==> src/rtl/reg_writeback_ctrl.sv <==
// reg_writeback_ctrl: WB-stage RegisterFile write port with long-latency FIFO.
// Define WB_PENDING_MASK_EN to build the pending-write mask.
module reg_writeback_ctrl #(
  parameter int DEPTH = 4,
  parameter int XLEN  = 64
) (
  input  logic            clk,
  input  logic            rst,
  input  logic            wb_valid,
  input  logic [4:0]      wb_rd,
  input  logic [XLEN-1:0] wb_data,
  input  logic            lu_valid,
  input  logic [4:0]      lu_rd,
  input  logic [XLEN-1:0] lu_data,
  output logic            lu_ready,
  output logic [4:0]      WriteRegister,
  output logic [XLEN-1:0] WriteData,
  output logic            WriteEnable,
  output logic [31:0]     pending_mask
);
  localparam int PW = $clog2(DEPTH);
  localparam int CW = PW + 1;

  logic [PW-1:0]    rdPtr, wrPtr;
  logic [CW-1:0]    count;
  logic [4:0]       entRd [DEPTH];
  logic [XLEN-1:0]  entData [DEPTH];
  logic [DEPTH-1:0] entVld, entKill;
  logic [DEPTH-1:0] vldNext, killNext;
  logic             readyEn;
  logic             wbWr, luXfer, luDrop;
  logic             fifoEmpty, headKilled;
  logic             pop, push, bypass, headIssue;
  logic             selV;
  logic [4:0]       selRd;
  logic [XLEN-1:0]  selData;

  assign lu_ready = readyEn && (count < CW'(DEPTH));

  // Pick one write: pipe, then live head, then bypass
  always_comb begin
    wbWr = wb_valid && (wb_rd != 5'd0);
    luXfer = lu_valid && lu_ready;
    luDrop = luXfer && ((lu_rd == 5'd0) ||
             (wbWr && (lu_rd == wb_rd)));
    fifoEmpty = (count == '0);
    headKilled = entKill[rdPtr] ||
                 (wbWr && (entRd[rdPtr] == wb_rd));
    pop = !fifoEmpty && (headKilled || !wbWr);
    headIssue = !fifoEmpty && !wbWr && !headKilled;
    bypass = fifoEmpty && !wbWr && luXfer && !luDrop;
    push = luXfer && !luDrop && !bypass;
    selV = 1'b0;
    selRd = wb_rd;
    selData = wb_data;
    if (wbWr) begin
      selV = 1'b1;
    end else if (headIssue) begin
      selV = 1'b1;
      selRd = entRd[rdPtr];
      selData = entData[rdPtr];
    end else if (bypass) begin
      selV = 1'b1;
      selRd = lu_rd;
      selData = lu_data;
    end
  end

  // Entry valid/kill flags as they will be after this edge
  always_comb begin
    vldNext = entVld;
    killNext = entKill;
    for (int i = 0; i < DEPTH; i++) begin
      if (entVld[i] && wbWr && (entRd[i] == wb_rd))
        killNext[i] = 1'b1;
    end
    if (pop)
      vldNext[rdPtr] = 1'b0;
    if (push) begin
      vldNext[wrPtr] = 1'b1;
      killNext[wrPtr] = 1'b0;
    end
  end

  // Pointers, occupancy and entry flags
  always_ff @(posedge clk or negedge rst) begin
    if (!rst) begin
      readyEn <= 1'b0;
      rdPtr <= '0;
      wrPtr <= '0;
      count <= '0;
      entVld <= '0;
      entKill <= '0;
    end else begin
      readyEn <= 1'b1;
      entVld <= vldNext;
      entKill <= killNext;
      if (pop)
        rdPtr <= rdPtr + PW'(1);
      if (push)
        wrPtr <= wrPtr + PW'(1);
      if (push && !pop)
        count <= count + CW'(1);
      else if (pop && !push)
        count <= count - CW'(1);
    end
  end

  // Entry payload; validity is tracked separately
  always_ff @(posedge clk) begin
    if (push) begin
      entRd[wrPtr] <= lu_rd;
      entData[wrPtr] <= lu_data;
    end
  end

  // Registered write port; address/data hold when idle
  always_ff @(posedge clk or negedge rst) begin
    if (!rst) begin
      WriteEnable <= 1'b0;
      WriteRegister <= '0;
      WriteData <= '0;
    end else begin
      WriteEnable <= selV;
      if (selV) begin
        WriteRegister <= selRd;
        WriteData <= selData;
      end
    end
  end

`ifdef WB_PENDING_MASK_EN
  logic [31:0] maskNext;

  // Live buffered destinations after this edge
  always_comb begin
    maskNext = '0;
    for (int i = 0; i < DEPTH; i++) begin
      if (vldNext[i] && !killNext[i]) begin
        if (push && (wrPtr == PW'(i)))
          maskNext[lu_rd] = 1'b1;
        else
          maskNext[entRd[i]] = 1'b1;
      end
    end
  end

  // Pending mask register
  always_ff @(posedge clk or negedge rst) begin
    if (!rst)
      pending_mask <= '0;
    else
      pending_mask <= maskNext;
  end
`else
  assign pending_mask = '0;
`endif

endmodule

==> config.mk <==
export PLATFORM = asap7
export DESIGN_NAME = reg_writeback_ctrl
export DESIGN_NICKNAME = d
export VERILOG_FILES = /design/src/rtl/reg_writeback_ctrl.sv
export SDC_FILE = /design/constraint.sdc
export NUM_CORES = 1
export LEC_CHECK = 0
export BUFFER_PORTS_ARGS = -buffer_cell BUFx2_ASAP7_75t_R
export CELL_PAD_IN_SITES_DETAIL_PLACEMENT = 0
export CELL_PAD_IN_SITES_GLOBAL_PLACEMENT = 1
export CORE_MARGIN = 1
export CORE_UTILIZATION = 32
export CORNER = TC
export DETAILED_ROUTE_END_ITERATION = 12
export PLACE_DENSITY_LB_ADDON = 0.1
export SYNTH_ARGS = -nofsm -noshare
export SYNTH_HDL_FRONTEND = slang
export SYNTH_SLANG_ARGS = --single-unit
==> constraint.sdc <==
# times in ps, capacitances in fF
create_clock -name clk -period 1285 [get_ports clk]
set_input_delay 64.25 -clock clk [delete_from_list [all_inputs] [get_ports clk]]
set_output_delay 64.25 -clock clk [all_outputs]
set_load 0.5 [all_outputs]
==> results of run 1 <==
cells in the final DEF, fill, tap and decap left out, drive strengths merged, types with 32 or more instances in the layout:
cell       count
AO21         405
BUF          341
DFFHQN       276
INV          226
OA211        203
AND2         147
NOR2         146
NAND2        142
TIEHI         87
DFFASRHQN     86
OR3           78
AND3          76
TIELO         32
timing repair:
item	in CTS	in global routing
endpoints found under the hold margin	160	4
endpoints found under the setup margin	0	0
gates resized for setup	0	0
hold buffers	67	3
routing by layer:
layer	track usage	share of wire	vias up
M1	-	-	7219
M2	0.206	0.44	10600
M3	0.168	0.47	843
M4	0.0168	0.065	194
M5	0.0181	0.032	0
M6	0	0	0
M7	0	0	-
cells in the mapped netlist (all sizes together) (6+ instances only):
cell type / count
AOI21: 6
OAI21: 12
OR4: 8
OR3: 78
BUF: 196
OA21: 6
DFFASRHQN: 86
XOR2: 6
AO21: 405
NOR2: 146
INV: 225
OA211: 203
AND3: 76
DFFHQN: 276
XNOR2: 23
NAND2: 142
AND2: 147
stage by stage:
stage | instances | hold WS [ps] | area [um2] | utilization | worst slack (ps)
2_1_floorplan | 2185 | 43.1 | 267 | - | 840
3_3_place_gp | 2484 | 56.6 | 276 | 0.341 | 535
3_5_place_dp | 2484 | 56.7 | 276 | 0.341 | 530
4_1_cts | 2591 | 0.559 | 290 | 0.358 | 527
5_1_grt | 2594 | 2.74 | 290 | 0.358 | 483
6_report | 2594 | 7.59 | 290 | 0.358 | 530
worst min path at each step:
stage	from	endpoint	cells past startpoint
2_1_floorplan	rst	WriteData[0]$_DFFE_PN0P_	0
6_report	lu_rd[2]	entRd[0][2]$_DFFE_PP_	2
5_1_grt	lu_rd[3]	entRd[0][3]$_DFFE_PP_	2
3_3_place_gp	entVld[3]$_DFF_PN0_	entVld[3]$_DFF_PN0_	1
3_5_place_dp	entVld[3]$_DFF_PN0_	entVld[3]$_DFF_PN0_	1
4_1_cts	lu_rd[4]	entRd[2][4]$_DFFE_PP_	2
worst max-delay path, stage by stage, from the launching register on:
cell         delay, ps
DFFASRHQNx1        139
BUFx3               91
INVx2               18
OA211x2             41
AO21x1              29
OR3x1               31
BUFx3               85
AND2x4              68
INVx2              104
OA211x2             47
AO21x1              17
sequential cells by signal, indices dropped and copies added, names as in the netlist:
register	count
wrPtr	2
entRd	20
entData	256
readyEn	1
count	3
entKill	4
WriteEnable	1
WriteData	64
rdPtr	2
entVld	4
WriteRegister	5
cell families (layout without fill, tap and decap cells):
logic type                 count (synthesis)  after routing  share of synthesized area
AOI/OAI and AO/OA                        644            644                      0.244
adders and majority gates                  1              1                   0.000779
and+or+nand+nor                          609            609                      0.205
other                                      2            119                   0.000334
DFF                                      362            362                      0.431
buffers and inverters                    421            567                      0.101
xor gates and xnor gates                  29             29                     0.0177
power breakdown:
group	internal [mW]	switching, mW	total (mW)
combinational	0.429	0.368	0.797
clock	0.138	0.119	0.257
sequential	0.639	0.0973	0.736
total	1.21	0.585	1.79
final cells by class:
| cell class | count | area, um2 | area share |
|---|---|---|---|
| Multi-Input combinational cell | 1283 | 122 | 0.423 |
| Sequential cell | 362 | 113 | 0.390 |
| Timing Repair Buffer | 302 | 22.6 | 0.0780 |
| Inverter | 225 | 9.91 | 0.0342 |
| Clock buffer | 39 | 8.75 | 0.0302 |
| Tap cell | 263 | 7.67 | 0.0265 |
| Tie cell | 119 | 5.21 | 0.0180 |
| Clock inverter | 1 | 0.0729 | 0.000252 |
==> results.json, run 1 <==
{
  "dr.pass1.iters": 4,
  "finalHoldViolCount": 0,
  "fin_nets": 2458,
  "critPathLaunch": "rdPtr[1]$_DFFE_PN0P_",
  "powerDensity_nw_per_um2": 6180,
  "setup.worst_path.end_class": "flip-flop",
  "worstReg2RegStart": "rdPtr[1]$_DFFE_PN0P_",
  "clk_latency_ps": 94,
  "fin_crit_ps": 755,
  "ant_nets": 0,
  "rows": 105,
  "ys_seq_elements": 362,
  "timing.fmax_mhz": 1320,
  "via_count": 18800,
  "crit_type": "flip-flop to flip-flop",
  "wl_m2_mm": 2.93,
  "synth_area_leaders": "DFFHQNx1, AO21x1, DFFASRHQNx1, OA211x2, NOR2x1",
  "avgSynthCellArea_um2": 0.127,
  "yosys.area.top_type": "DFFHQNx1",
  "track_usage": 0.0839,
  "rsz0062_at_grt": "no",
  "clockBufferDepth": 3,
  "clock_sinks": 362,
  "gp_congestion": 0.532,
  "dp_hpwl_mm": 3.90,
  "start_kind": "flip-flop",
  "wl_m4_um": 434,
  "worstPathRequired_ps": 1354,
  "cts_root_buffer": "BUFx8",
  "critPathCapture": "WriteData[31]$_DFFE_PN0P_",
  "synth_seq_area_share": 0.431,
  "synth_top_area_frac": 0.307,
  "hold_class": "input port to flip-flop",
  "p_leak_nw": 226,
  "synth.distinct_cells": 39,
  "final.period_utilization": 0.588,
  "cts-buffers-inserted": 22,
  "syn_to_final_growth_pct": 10.6,
  "r2r_slack_ps": 530,
  "die_x_um": 30.6,
  "path_clk_slew_ps": 17,
  "grt_pass1_vias": 17200,
  "drive_gt1_frac": 0.317,
  "syn_area_um2": 262,
  "fin_tns_setup_ps": 0,
  "htreeDepth": 1,
  "antenna_cells": 0,
  "yosys_warnings": 1,
  "postRouteWirelength_mm": 6.71,
  "ir_worst_vdd_mv": 2.03,
  "wire_per_inst_um": 2.59,
  "die_area_um2": 937,
  "tightest_slew_ps": 319,
  "via_per_inst": 7.26,
  "grt_max_degree": 159,
  "synth_ff_type": "DFFHQNx1",
  "slew_headroom": 0.00218,
  "status": "finished, final reports clean",
  "core_um2": 810,
  "synthCells": 2068,
  "drtIter0Drc": 419,
  "m3_length_mm": 3.13,
  "overflow": 0,
  "drcViolationCount": 0,
  "initial_utilization": 0.324,
  "cts_tree": "built",
  "cap_violations": 0,
  "setup_viol": 0,
  "total_power_mw": 1.79,
  "num-fill-cells": 4075,
  "cts_setup_buffers": 0,
  "r2r_cells": 10,
  "die_y_um": 30.6,
  "io_buffers": 212,
  "async_reset_ff_frac": 0.238,
  "drv_slew": 0,
  "io_pins": 245,
  "worstPathMaxFanout": 67,
  "fin_skew_ps": 10.5,
  "grt_pass1_wl_mm": 9.86,
  "reg2reg_to": "WriteData[31]$_DFFE_PN0P_",
  "cp.arrival_ps": 824
}
Note: power is estimated with default switching activity, not from simulation.
==> inputs of run 2 (changes only) <==
--- a/config.mk
+++ b/config.mk
@@ -5,6 +5,7 @@
 export SDC_FILE = /design/constraint.sdc
 export NUM_CORES = 1
 export LEC_CHECK = 0
+export ABC_AREA = 1
 export BUFFER_PORTS_ARGS = -buffer_cell BUFx2_ASAP7_75t_R
 export CELL_PAD_IN_SITES_DETAIL_PLACEMENT = 0
 export CELL_PAD_IN_SITES_GLOBAL_PLACEMENT = 1
==> constraint.sdc (replaced) <==
# times in ps, capacitances in fF
create_clock -name clk -period 764 [get_ports clk]
set_input_delay 38.2 -clock clk [delete_from_list [all_inputs] [get_ports clk]]
set_output_delay 38.2 -clock clk [all_outputs]
set_load 0.5 [all_outputs]
==> run 2 against run 1 <==
Compared with the run above:
- final area rose by 7.4%
- clock power rose by 70%
- non-clock buffer count rose by 134
- flip-flop and latch count did not move
==> results.json, run 2 <==
{
  "crit_slowest_cell": "DFFASRHQNx1",
  "ant_nets": 0,
  "synth_comb_area_leader": "compound AO/OA/AOI/OAI gates",
  "dp_hpwl_mm": 4.30,
  "rows": 107,
  "drtIter0Drc": 339,
  "synth_xor_area_frac": 0.0183,
  "via_per_inst": 6.74,
  "regMostFlops": "entData",
  "antenna_cells": 0,
  "rsz0062_at_grt": "no",
  "synth_area_leaders": "DFFHQNx1, DFFASRHQNx1, NOR2x1, AO21x1, INVx1",
  "finalHoldWorstSlack_ps": 4.01,
  "async_reset_ff_frac": 0.238,
  "p_leak_nw": 231,
  "critPathTopFamily": "buffers and inverters",
  "stdcell_area_um2": 311,
  "crit_type": "flip-flop to flip-flop",
  "largest_reg_flops": 256,
  "io_buffers": 212,
  "yosys_warnings": 1,
  "reg2reg_to": "WriteData[12]$_DFFE_PN0P_",
  "wire_per_inst_um": 2.39,
  "synth_ff_type": "DFFHQNx1",
  "syn_area_um2": 272,
  "hold_class": "input port to flip-flop",
  "track_usage": 0.0826,
  "total_power_mw": 2.92,
  "hold_depth": 4,
  "finalWorstSetupSlack_ps": 163,
  "htreeDepth": 1,
  "grt_pass1_wl_mm": 10.2,
  "hold_start": "lu_data[15]",
  "slowest_delay_ps": 122,
  "post_dp_cell_area_um2": 288,
  "fin_skew_ps": 11.5,
  "ir_worst_vdd_mv": 3.47,
  "slew_headroom": 0.238,
  "dp_cells": 2591,
  "hold_end": "entData[2][15]$_DFFE_PP_",
  "synth_most_common_cell": "INVx1",
  "fin_crit_ps": 601,
  "post-place-ws_ps": 181,
  "clockBufferDepth": 3,
  "drv_slew": 0,
  "gp_congestion": 0.547,
  "postRouteWirelength_mm": 6.76,
  "top_regs": "entData: 256 flops, WriteData: 64 flops, entRd: 20 flops",
  "powerDensity_nw_per_um2": 9370,
  "cap_violations": 0,
  "clock_sinks": 362,
  "r2r_cells": 12,
  "synth_seq_area_share": 0.416,
  "worstPathRequired_ps": 828,
  "mostFrequentLayoutCells": "INVx1, BUFx2, NOR2x1",
  "path_cells": "INVx1 -> AOI21x1 -> OAI21x1 -> NAND2x1 -> NAND2x1 -> NOR2x1 -> AOI21x1 -> NAND2x2 -> NAND2x2 -> BUFx6f -> OAI21x1 -> OAI22x1",
  "core_um2": 841,
  "utilization": 0.370,
  "crit_cells": 12,
  "worstPathBufferInverterCount": 2,
  "cts_root_buffer": "BUFx8",
  "synthCells": 2138,
  "r2r_slack_ps": 163,
  "finalHoldViolCount": 0,
  "start_kind": "flip-flop",
  "path_clk_slew_ps": 16,
  "timing.fmax_mhz": 1660,
  "fin_nets": 2683,
  "final_common_cell": "INVx1",
  "initial_utilization": 0.323,
  "status": "finished, final reports clean",
  "cp.arrival_ps": 665,
  "clk_latency_ps": 96,
  "ys_seq_elements": 362,
  "cts_setup_buffers": 0,
  "synth-adder-area-share": 0.000752,
  "setup.worst_path.end_class": "flip-flop",
  "final.period_utilization": 0.787,
  "synth_top_area_frac": 0.296,
  "synth_compound_area_frac": 0.280,
  "drive_gt1_frac": 0.227,
  "synth_common_cells": "INVx1, NOR2x1, DFFHQNx1",
  "synth.distinct_cells": 36,
  "via_count": 19000,
  "avgSynthCellArea_um2": 0.127,
  "die_y_um": 31.1,
  "tightest_slew_ps": 244,
  "die_x_um": 31.1,
  "cts_tree": "built",
  "overflow": 0,
  "setup_viol": 0,
  "syn_to_final_growth_pct": 14.6,
  "yosys.area.top_type": "DFFHQNx1",
  "drcViolationCount": 0,
  "final_cells": 2824,
  "worstPathMaxFanout": 35,
  "grt_pass1_vias": 18200,
  "io_pins": 245,
  "cts-buffers-inserted": 23,
  "synth-simple-area-share": 0.157,
  "dr.pass1.iters": 4,
  "grt_max_degree": 111,
  "worstReg2RegStart": "rdPtr[1]$_DFFE_PN0P_",
  "die_area_um2": 969,
  "fin_tns_setup_ps": 0
}
## run 2: cells by family (layout without fill, tap and decap cells)
kind of cell	after synthesis	in the layout
AOI/OAI and AO/OA	653	653
xor gates and xnor gates	31	31
adders and majority gates	1	1
buffers and inverters	612	913
DFF	362	362
other	2	119
and+or+nand+nor	477	477
## run 2: area by class of cell
class                   count  area [um2]
fillers                  4338         530
inverters                 436        19.2
flip-flops and latches    362         113
multi-input cells        1162         124
tie cells                 119        5.21
repair buffers            436        33.4
well taps                 268        7.81
clock inverters             5       0.335
clock buffers              36        8.53
## run 2: timing repair
item | CTS | global route
hold buffers | 186 | 6
gates resized for setup | 0 | 0
endpoints found under the hold margin | 195 | 6
## run 2: how the worst max path moves through the flow
stage	start	end	slack [ps]
3_3_place_gp	rdPtr[1]$_DFFE_PN0P_	WriteData[13]$_DFFE_PN0P_	191
5_1_grt	rdPtr[1]$_DFFE_PN0P_	WriteData[11]$_DFFE_PN0P_	135
2_1_floorplan	rdPtr[0]$_DFFE_PN0P_	count[2]$_DFFE_PN0P_	365
3_5_place_dp	rdPtr[1]$_DFFE_PN0P_	WriteData[12]$_DFFE_PN0P_	181
6_report	rdPtr[1]$_DFFE_PN0P_	WriteData[12]$_DFFE_PN0P_	163
4_1_cts	rdPtr[1]$_DFFE_PN0P_	WriteData[29]$_DFFE_PN0P_	172
## run 2: layer usage
| metal | global-route usage | wire, um | vias up |
|---|---|---|---|
| M3 | 0.172 | 3270 | 655 |
| M7 | 0 | 0 | - |
| M4 | 0.0145 | 328 | 205 |
| M5 | 0.0150 | 183 | 0 |
| M2 | 0.198 | 2980 | 10700 |
| M1 | - | - | 7480 |
| M6 | 0 | 0 | 0 |
## run 2: power by group
| part | total (mW) | switching [mW] | internal (mW) |
|---|---|---|---|
| Sequential | 1.20 | 0.127 | 1.07 |
| Clock | 0.437 | 0.207 | 0.230 |
| Combinational | 1.28 | 0.716 | 0.565 |
| Total | 2.92 | 1.05 | 1.87 |
## run 2: worst reg2reg max path: cells and delay by family, from the launching register on
kind / cells / stage delay, ps
buf+inv: 2 / 172
compound gates: 5 / 152
simple gates: 5 / 126
flops: 1 / 122
==> inputs of run 3 (changes only) <==
==> constraint.sdc (replaced) <==
# times in ps, capacitances in fF
create_clock -name clk -period 557 [get_ports clk]
set_input_delay 27.85 -clock clk [delete_from_list [all_inputs] [get_ports clk]]
set_output_delay 27.85 -clock clk [all_outputs]
set_load 0.5 [all_outputs]
==> run 3 against run 2 <==
Compared with the run above:
- total power up 39%
- critical path depth up 4
- non-clock buffer count up 119
- combinational power up 42%
- worst hold slack worse by 5.9 ps
- count of clock-buffer cells in the layout down 5
- sequential share of layout area down 1.0 points
- via count up 1.3%
- the run now ends with hold timing unresolved
- clock skew down 2.2 ps
- cell count up 4.2%
- first-iteration DRC count up 37%
==> results.json, run 3 (same netlist as run 2, synthesis figures left out) <==
{
  "status": "complete, but fails checks",
  "violations": "hold timing",
  "fin_tns_setup_ps": 0,
  "grt_max_degree": 75,
  "die_x_um": 31.1,
  "io_pins": 245,
  "wl_m4_um": 354,
  "die_area_um2": 969,
  "drcViolationCount": 0,
  "initial_utilization": 0.323,
  "worstReg2RegStart": "rdPtr[0]$_DFFE_PN0P_",
  "powerDensity_nw_per_um2": 12600,
  "setup.worst_path.end_class": "flip-flop",
  "final_common_cell": "BUFx2",
  "drtIter0Drc": 463,
  "dp_cells": 2608,
  "postRouteWirelength_mm": 6.74,
  "cts_tree": "built",
  "die_y_um": 31.1,
  "clockBufferDepth": 3,
  "cts-buffers-inserted": 22,
  "htreeDepth": 1,
  "regMostFlops": "entData",
  "fin_crit_ps": 496,
  "post-place-ws_ps": 89.3,
  "cts_resized": 0,
  "post_dp_cell_area_um2": 290,
  "dr.pass1.iters": 4,
  "via_per_inst": 6.55,
  "drive_gt1_frac": 0.262,
  "finalHoldViolCount": 3,
  "ant_nets": 0,
  "fin_skew_ps": 9.32,
  "finalWorstSetupSlack_ps": 61.0,
  "finalHoldWorstSlack_ps": -1.85,
  "setup_viol": 0,
  "via_count": 19300,
  "ir_worst_vdd_mv": 5.89,
  "hold_buffers": 294,
  "rsz0062_at_grt": "no",
  "crit_type": "flip-flop to flip-flop",
  "path_cells": "BUFx3 -> NOR2x1 -> INVx1 -> AOI21x1 -> OAI21x1 -> NAND2x1 -> NAND2x1 -> NOR2x1 -> AOI21x1 -> NAND2x2 -> INVx3 -> BUFx6f -> AOI211x1 -> BUFx2 -> OAI22x1 -> BUFx2",
  "crit_slowest_cell": "DFFASRHQNx1",
  "p_leak_nw": 240,
  "cap_violations": 0,
  "top_regs": "entData: 256 flops, WriteData: 64 flops, entRd: 20 flops",
  "hold_class": "input port to async pin",
  "cts_root_buffer": "BUFx8",
  "slowest_delay_ps": 67,
  "mostFrequentLayoutCells": "BUFx2, INVx1, NOR2x1",
  "core_um2": 841,
  "multi_input_area_um2": 124,
  "io_buffers": 212,
  "final.period_utilization": 0.890,
  "grt_pass1_wl_mm": 10.2,
  "reg2reg_to": "WriteData[10]$_DFFE_PN0P_",
  "wire_per_inst_um": 2.29,
  "worstPathBufferInverterCount": 6,
  "cp.arrival_ps": 569,
  "largest_reg_flops": 256,
  "fin_nets": 2801,
  "clk_latency_ps": 95,
  "slew_headroom": 0.386,
  "track_usage": 0.0829,
  "regArea_um2": 113,
  "path_clk_slew_ps": 17,
  "grt_pass1_vias": 18800,
  "dp_hpwl_mm": 4.37,
  "clock_sinks": 362,
  "num-fill-cells": 4332,
  "syn_to_final_growth_pct": 17.8,
  "worstPathMaxFanout": 20,
  "drv_slew": 0,
  "r2r_cells": 16,
  "stdcell_area_um2": 320,
  "critPathTopFamily": "buffers and inverters",
  "tightest_slew_ps": 197,
  "cts_setup_buffers": 0,
  "timing.fmax_mhz": 2020,
  "worstPathRequired_ps": 630,
  "m3_length_mm": 3.37,
  "r2r_slack_ps": 61,
  "antenna_cells": 0,
  "final_cells": 2942,
  "utilization": 0.381,
  "overflow": 0,
  "start_kind": "flip-flop",
  "wl_m2_mm": 2.84,
  "gp_congestion": 0.537,
  "rows": 107
}
## run 3: changes by cell type in the layout (fill, tap and decap cells not counted), sizes merged
| cell | delta |
|---|---|
| INV | +4 |
| BUF | +114 |
## run 3: layer usage
metal,up-vias,global-route usage,part of all wire
M1,7716,-,-
M2,10700,0.192,0.42
M3,684,0.179,0.50
M4,193,0.0131,0.052
M5,0,0.0150,0.027
M6,0,0,0
M7,-,0,0
## run 3: power by group
group / leakage, nW / switching, mW / total (mW) / internal [mW]
sequential: 78.1 / 0.163 / 1.63 / 1.47
clock: 12.9 / 0.289 / 0.591 / 0.302
combinational: 149 / 1.00 / 1.82 / 0.816
total: 240 / 1.45 / 4.04 / 2.58
## run 3: layout make-up
| cell class | instances | share of cell area |
|---|---|---|
| tie | 119 | 0.0163 |
| sequential | 362 | 0.353 |
| clock buffer | 31 | 0.0249 |
| tap | 268 | 0.0244 |
| inverter | 436 | 0.0600 |
| clock inverter | 9 | 0.00205 |
| timing repair buffer | 555 | 0.133 |
| multi-input combinational | 1162 | 0.386 |
## run 3: how the worst max path moves through the flow
stage	startpoint	endpoint	cells past startpoint
2_1_floorplan	rdPtr[0]$_DFFE_PN0P_	count[2]$_DFFE_PN0P_	15
3_3_place_gp	wb_rd[0]	entData[2][30]$_DFFE_PP_	9
3_5_place_dp	wb_rd[0]	entData[2][26]$_DFFE_PP_	9
4_1_cts	rdPtr[0]$_DFFE_PN0P_	WriteData[10]$_DFFE_PN0P_	16
5_1_grt	rdPtr[0]$_DFFE_PN0P_	WriteData[10]$_DFFE_PN0P_	16
6_report	rdPtr[0]$_DFFE_PN0P_	WriteData[10]$_DFFE_PN0P_	16
## run 3: worst register-to-register path, stage delays in order (launching register included)
cell and delay (ps):
DFFASRHQNx1 67, BUFx3 42, NOR2x1 29, INVx1 15, AOI21x1 14, OAI21x1 29, NAND2x1 15, NAND2x1 17
NOR2x1 13, AOI21x1 23, NAND2x2 23, INVx3 46, BUFx6f 60, AOI211x1 19, BUFx2 26, OAI22x1 11
BUFx2 26
## run 3: through the flow
stage	hold WS, ps	total power, mW
floorplan	6.69	3.12
global placement	47.1	3.41
detailed placement	48.3	3.41
CTS	0.147	4.08
global route	0.604	4.22
finish	-1.85	4.04
